[src/rtl/sync_to_click_tx.sv]
// Clocked valid/ready stream into a 2-phase bundled-data click channel.
// Words are buffered in a small FIFO; the returning ack is synchronized.
module sync_to_click_tx #(
    parameter int DATA_WIDTH  = 7,
    parameter int DEPTH       = 4,
    parameter int SYNC_STAGES = 2
) (
    input  logic                         clk,
    input  logic                         rst,
    input  logic                         in_valid,
    output logic                         in_ready,
    input  logic [DATA_WIDTH:0]          in_data,
    output logic                         out_req,
    output logic [DATA_WIDTH:0]          out_data,
    input  logic                         out_ack,
    output logic [$clog2(DEPTH+1)-1:0]   level,
    output logic                         err
);

    localparam int PW = $clog2(DEPTH);
    localparam int LW = $clog2(DEPTH + 1);
    localparam logic [LW-1:0] FULL = LW'(DEPTH);

    typedef enum logic [1:0] {
        IDLE,
        SETUP,
        WAIT_ACK
    } state_e;

    logic [DATA_WIDTH:0]    mem_q [DEPTH];
    logic [PW-1:0]          wptr_q;
    logic [PW-1:0]          rptr_q;
    logic [LW-1:0]          level_q;
    logic [LW-1:0]          level_d;
    logic [SYNC_STAGES-1:0] sync_q;
    logic                   ack_s;
    logic                   push;
    logic                   pop;
    logic                   req_q;
    logic                   req_d;
    logic                   err_q;
    logic                   err_d;
    logic [DATA_WIDTH:0]    data_q;
    logic [DATA_WIDTH:0]    data_d;
    state_e                 state_q;
    state_e                 state_d;

    assign in_ready = (level_q != FULL);
    assign push     = in_valid && in_ready;
    assign ack_s    = sync_q[SYNC_STAGES-1];
    assign out_req  = req_q;
    assign out_data = data_q;
    assign level    = level_q;
    assign err      = err_q;

    always_ff @(posedge clk or posedge rst) begin
        if (rst) begin
            for (int i = 0; i < DEPTH; i++) begin
                mem_q[i] <= '0;
            end
            wptr_q <= '0;
            rptr_q <= '0;
        end else begin
            if (push) begin
                mem_q[wptr_q] <= in_data;
                wptr_q        <= wptr_q + 1'b1;
            end
            if (pop) begin
                rptr_q <= rptr_q + 1'b1;
            end
        end
    end

    always_comb begin
        level_d = level_q;
        if (push && !pop) begin
            level_d = level_q + 1'b1;
        end else if (!push && pop) begin
            level_d = level_q - 1'b1;
        end
    end

    // out_ack is asynchronous to clk; only ack_s is ever used.
    always_ff @(posedge clk or posedge rst) begin
        if (rst) begin
            sync_q <= '0;
        end else begin
            sync_q <= {sync_q[SYNC_STAGES-2:0], out_ack};
        end
    end

    always_ff @(posedge clk or posedge rst) begin
        if (rst) begin
            state_q <= IDLE;
            level_q <= '0;
            req_q   <= 1'b0;
            data_q  <= '0;
            err_q   <= 1'b0;
        end else begin
            state_q <= state_d;
            level_q <= level_d;
            req_q   <= req_d;
            data_q  <= data_d;
            err_q   <= err_d;
        end
    end

    always_comb begin
        state_d = state_q;
        req_d   = req_q;
        data_d  = data_q;
        pop     = 1'b0;
        // Outside WAIT_ACK the channel must be quiescent.
        err_d   = err_q | ((state_q != WAIT_ACK) && (ack_s != req_q));
        unique case (state_q)
            IDLE: begin
                if (level_q != '0) begin
                    data_d  = mem_q[rptr_q];
                    pop     = 1'b1;
                    state_d = SETUP;
                end
            end
            SETUP: begin
                req_d   = ~req_q;
                state_d = WAIT_ACK;
            end
            WAIT_ACK: begin
                if (ack_s == req_q) begin
                    if (level_q != '0) begin
                        data_d  = mem_q[rptr_q];
                        pop     = 1'b1;
                        state_d = SETUP;
                    end else begin
                        state_d = IDLE;
                    end
                end
            end
            default: begin
                state_d = IDLE;
            end
        endcase
    end

endmodule

[config.mk]
export PLATFORM = asap7
export DESIGN_NAME = sync_to_click_tx
export DESIGN_NICKNAME = d
export VERILOG_FILES = /design/src/rtl/sync_to_click_tx.sv
export SDC_FILE = /design/constraint.sdc
export NUM_CORES = 1
export LEC_CHECK = 0
export ABC_AREA = 1
export ABC_CLOCK_PERIOD_IN_PS = 528
export CORE_MARGIN = 1
export CORE_UTILIZATION = 52
export CORNER = WC
export DETAILED_ROUTE_END_ITERATION = 16
export DONT_BUFFER_PORTS = 1
export GPL_TIMING_DRIVEN = 0
export MAX_ROUTING_LAYER = M5
export PLACE_DENSITY_LB_ADDON = 0.3
export SKIP_LAST_GASP = 1
export SLEW_MARGIN = 30
export SYNTH_ARGS = -nofsm -noshare
export SYNTH_HDL_FRONTEND = slang
export SYNTH_SLANG_ARGS = --single-unit
[constraint.sdc]
# times in ps, capacitances in fF
create_clock -name clk -period 528 [get_ports clk]
set_input_delay 26.4 -clock clk [delete_from_list [all_inputs] [get_ports clk]]
set_output_delay 26.4 -clock clk [all_outputs]
set_load 3 [all_outputs]
Word level (Yosys, flattened, before mapping)
Index checks and enable logic that the tools add are counted.
{"block": "classes", "order_cmp": 3, "n_shift": 0, "div": 0, "multipliers": 0, "add_sub_neg": 4, "n_eq_ne": 8, "n_reduce_logical": 13, "mux": 18, "bitwise_logic": 4}
{"operator": "two-way mux 8 bit", "n": 5}
{"operator": "bitwise mux 32 bit", "n": 1}
{"operator": "binary-select mux 8 bit (select 2 bit)", "n": 1}
{"operator": "demux 8 bit (select 2 bit)", "n": 1}
{"operator": "case mux 8 bit (2 select lines)", "n": 1}
{"operator": ">= comparator 3 bit (second input constant)", "n": 2}
{"operator": "two-way mux 3 bit", "n": 2}
{"operator": "inequality test 2 bit (second input constant)", "n": 3}
{"operator": "NOT 2 -> 3 bit", "n": 2}
{"operator": "case mux 2 bit (3 select lines)", "n": 1}
{"operator": "logical AND 1 bit", "n": 5}
{"operator": "adder 2 x 1 -> 2 bit (second input constant)", "n": 2}
{"operator": "two-way mux 2 bit", "n": 2}
{"operator": "AND reduction 2 bit", "n": 2}
{"operator": "nonzero test 2 bit", "n": 2}
{"operator": "adder 3 x 1 -> 3 bit (second input constant)", "n": 1}
{"operator": "less-than comparator 3 x 1 -> 1 bit (second input constant)", "n": 1}
{"operator": "two-way mux 1 bit", "n": 3}
{"operator": "inequality test 3 bit (second input constant)", "n": 1}
{"operator": "nonzero test 3 bit", "n": 1}
{"operator": "subtractor 3 x 1 -> 3 bit (second input constant)", "n": 1}
{"operator": "== test 2 x 1 -> 1 bit (second input constant)", "n": 1}
{"operator": "== test 2 bit (second input constant)", "n": 1}
{"operator": "zero test 1 bit", "n": 2}
{"operator": "6 further kinds", "n": 6}
{"block": "word_totals", "memories": 0, "mem_bits_rw": 0, "rom_bits": 0, "wordCells": 62, "out_inout_bits": 14, "reg_bits": 53, "latch_bits": 0}

Logic depth before layout (Yosys ltp)
{"block": "depth", "word_depth": 7, "mapped_depth": 7, "ltp_nobuf": 7}

Worst setup path before layout
Ideal clock, no wire load.
{"block": "synth_path", "path_kind": "register -> register", "start": "register level_q[0] (netlist: level[0])", "end": "register mem_q[11] in the netlist's numbering", "stages_incl_launch_ff": 8, "arrival_ps": 388.0, "required_ps": 494.0, "slack_ps": 106.0, "path_cell_list": "DFFASRHQNx1 > NAND2x2 > OAI21x1 > OR3x1 > BUFx3 > BUFx4f > NAND2x1 > OA21x2"}
{"block": "synth_between", "elab_chain_cells": 2}
{"item": "start: declaration", "line_no": "33", "rtl": "logic [LW-1:0] level_q;"}
{"item": "start signal: assignment", "line_no": "101", "rtl": "level_q <= level_d;"}
{"item": "inequality test 3 bit", "line_no": "48", "rtl": "assign in_ready = (level_q != FULL);"}
{"item": "logical AND 1 bit", "line_no": "49", "rtl": "assign push = in_valid && in_ready;"}
{"item": "end signal: indexed assignment", "line_no": "65", "rtl": "mem_q[wptr_q] <= in_data;"}
{"item": "end: declaration", "line_no": "30", "rtl": "logic [DATA_WIDTH:0] mem_q [DEPTH];"}
No other way between the ends.
A chain may end at the register's enable or synchronous reset.

Final worst setup path
{"block": "layout_path", "start": "register level_q[1] (netlist: level[1])", "end": "register mem_q[18] in the netlist's numbering"}
Same word-level chain as after synthesis.

==> results.md <==
* Outcome: complete, no violations
* MaxCap Viol Count at 0
* Final period util at between 90 and 100%
* Slowest cell on the critical path: DFFASRHQNx1
* Cell leakage power at 404 nW
* Seq cells post-synth at 53
* CP max stage delay at 128 ps
* Tmin final at between 400 and 500 ps
* Nature of the critical path endpoint: register
* Core footprint at around 72 sq um
* Part of the Yosys area used for sequential elements at around 52%
* Crit path top cell by count: NAND2x2
* CTS H-tree lvls at 2
* # rows at 31
* Pin count of the biggest net entering global routing at 22
* Starting DRT DRC Count at between 40 and 50
* Crit path buf inv count at 2
* Clk Latency, worst-skew pair at slightly below 90 ps
* CP required at between 500 and 600 ps
* DRC violations left at 0
* Die Y at 10.6 microns
* Simple-Gate Fraction of Synth Area at between 10% and 20%
* CP arrival at ~550 ps
* Crit path depth at 7
* CTS tree: built
* Max Slew Vio Count at 0
* # setup viols final at 0
* Clock buffer depth at 2
* Post-synthesis compound-gate area fraction at 21.6%
* Area after DPL at 43.3 sq um
* R2R Path Start: level[1]
* CTS resizes at 0
* DIE AREA at about 110 sq um
* Vias in the first global route at roughly 2500
* Ant. Diodes at 0
* Final hold vios at 0
* CTS Buf Count at 5
* Worst hold path class: primary input to register
* Library cells used by synthesis at 23
* Largest family of logic cells by synthesized area: compound AO/OA/AOI/OAI gates
* First-pass GRT wire length at 1150 microns
* Die width at between 10 and 15 microns
* Clk slew on worst S/H paths at between 70 and 80 ps
* Final Skew at 10.7 ps
* Share of the synthesized area in the top cell type at 51.9%
* Antenna-violating nets left at 0
* Syn avg cell area at between 0.15 and 0.2 sq um
* Total Routed Length at approximately 700 microns
* Fmax at around 2100 MHz
* Hold_sp: in_valid
* Synth top area cells: DFFASRHQNx1 (52%), AO21x1 (9.9%), NAND2x1 (8.4%)
* Top delay family on crit path: simple AND/OR/NAND/NOR gates
* Synthesis Warnings at 1
* WS Path Type: register to register
* Number of vias per cell at 5.96
* Area delta synth->final at 21.7%
* Largest fanout on the critical path at 10
* Synthesized area at just under 40 sq um
* Post-detail-place hpwl at between 400 and 500 microns
* Setup TNS at 0 ps
* Maximum vdd ir drop at around 2800 uV
* Share of cells above drive strength 1 at a little under a third
* Measured slew at the worst slew-check pin at approximately 160 ps
* # clock sinks at 53
* # port buffers at 0
* PD cells at ~11000 nW/um^2
* Setup WS post-layout at roughly 41 ps
* FF-to-FF setup slack at about 41 ps
* Clock root cell: BUFx2
* Grt ovf at 0
* Area leader, netlist: DFFASRHQNx1
* Place WS at about 75 ps
* R2R depth at 7
* Post-CTS Setup Inserts at 0
* Initial Util at 53.9%
* Via count at 2529
* RSZ-0062 raised after global routing: no
* Hold Crit Depth at 3
* Adder-Cell Fraction of Synth Area at 0%
* Finished Cell Area at 47.1 sq um
* Reg-to-reg endpoint: mem_q[18]
* Drt wl/cell at roughly 1.6 microns
* Xor/xnor share of the synthesized area at between 3 and 4%
* Total track usage at between 10% and 20%
* Crit path launch type: register
* Cell count after synthesis at 258
* First-pass detailed-route iteration total at 2
* CP cell instances: NAND2x2, OAI21x1, NOR2x2, NAND2x2, BUFx12f, OA21x2, BUFx2
* IO Count at 26
* Worst Hold End: wptr_q[0]
* Slew headroom at between 50% and 60%
* Final GP Congestion at 0.522
* Nets at approximately 370
==> sequential cells by signal (all words and copies together) (netlist names) <==
name,flops
mem_q,32
err,1
out_data,8
sync_q,2
state_q,2
wptr_q,2
level,3
rptr_q,2
out_req,1
==> cell type report <==
| class | instances | area, sq um |
|---|---|---|
| fillers | 375 | 24.8 |
| repair buffers | 44 | 3.56 |
| flip-flops and latches | 53 | 20.1 |
| multi-input cells | 159 | 15.8 |
| inverters | 34 | 1.52 |
| plain buffers | 11 | 1.31 |
| clock buffers | 6 | 0.569 |
| well taps | 62 | 1.81 |
| clock inverters | 2 | 0.146 |
| tie cells | 53 | 2.32 |
==> cells by family (layout without fill, tap and decap cells) <==
group           count (synthesis)  in the layout
xor+xnor                        8              8
simple gates                   65             65
other cells                     1             53
buf+inv                        45             97
flops                          53             53
compound gates                 86             86
==> placed cells by master (no fill, tap or decap), drive strengths merged <==
| cell | Yosys | routed |
|---|---|---|
| OR3 | 2 | 2 |
| AND3 | 1 | 1 |
| AO21 | 44 | 44 |
| OR2 | 1 | 1 |
| NOR2 | 13 | 13 |
| AND2 | 5 | 5 |
| OA21 | 27 | 27 |
| TIEHI | 1 | 53 |
| INV | 34 | 36 |
| AND4 | 1 | 1 |
| BUF | 11 | 61 |
| XOR2 | 7 | 7 |
| DFFASRHQN | 53 | 53 |
| OAI21 | 11 | 11 |
| NAND3 | 2 | 2 |
| AOI21 | 4 | 4 |
| XNOR2 | 1 | 1 |
| NAND2 | 40 | 40 |
==> worst max path at each step <==
stage | to | start | slack [ps]
after floorplan | mem_q[11] | level[0] | 106
after global placement | mem_q[12] | level[0] | 76
after detailed placement | mem_q[12] | level[0] | 75
after CTS | mem_q[16] | level[1] | 41
after global routing | mem_q[6] | level[1] | 22
final | mem_q[18] | level[1] | 41
==> stage by stage <==
step | util (%) | cells | hold slack [ps] | power [mW]
global placement | 59.5 | 372 | 7.60 | 0.448
detailed placement | 60.3 | 374 | 7.60 | 0.452
global route | 65.5 | 424 | 2.76 | 0.525
CTS | 65.5 | 424 | 4.41 | 0.507
finish | 65.5 | 424 | 5.59 | 0.507
floorplan | - | 310 | 7.54 | 0.424
==> worst reg2reg max path: stages, from the launching register on <==
cell and delay (ps):
DFFASRHQNx1 128, NAND2x2 26, OAI21x1 80, NOR2x2 61, NAND2x2 62, BUFx12f 46
OA21x2 36, BUFx2 25
==> synthesized netlist by cell type <==
master	count
NAND3x1	2
OR3x1	2
OR2x2	1
XOR2x2	7
NAND2x2	3
BUFx3	3
AND3x1	1
AND2x2	5
BUFx4f	2
OAI21x1	11
NOR2x1	11
NOR2x2	2
INVx1	34
XNOR2x2	1
NAND2x1	37
AO21x1	44
BUFx2	4
AND4x1	1
AOI21x1	4
OA21x2	27
TIEHIx1	1
BUFx12f	2
DFFASRHQNx1	53
==> power by group <==
| part | leakage [nW] | internal, mW | switching [mW] |
|---|---|---|---|
| registers | 137 | 0.160 | 0.0336 |
| logic | 255 | 0.134 | 0.133 |
| clock network | 11.1 | 0.0154 | 0.0294 |
==> layer usage <==
metal,wire length [microns],vias up,track usage (%)
M3,356,146,17.5
M6,0,0,-
M1,-,973,-
M4,59,18,1.78
M2,248,1392,17.1
M5,23,0,2.38
M7,0,-,-
==> timing repair <==
action / in CTS / in global routing
endpoints found under the setup margin: 0 / 0
hold buffers: 42 / 0
endpoints found under the hold margin: 89 / 0
(Power assumes the default switching activity.)
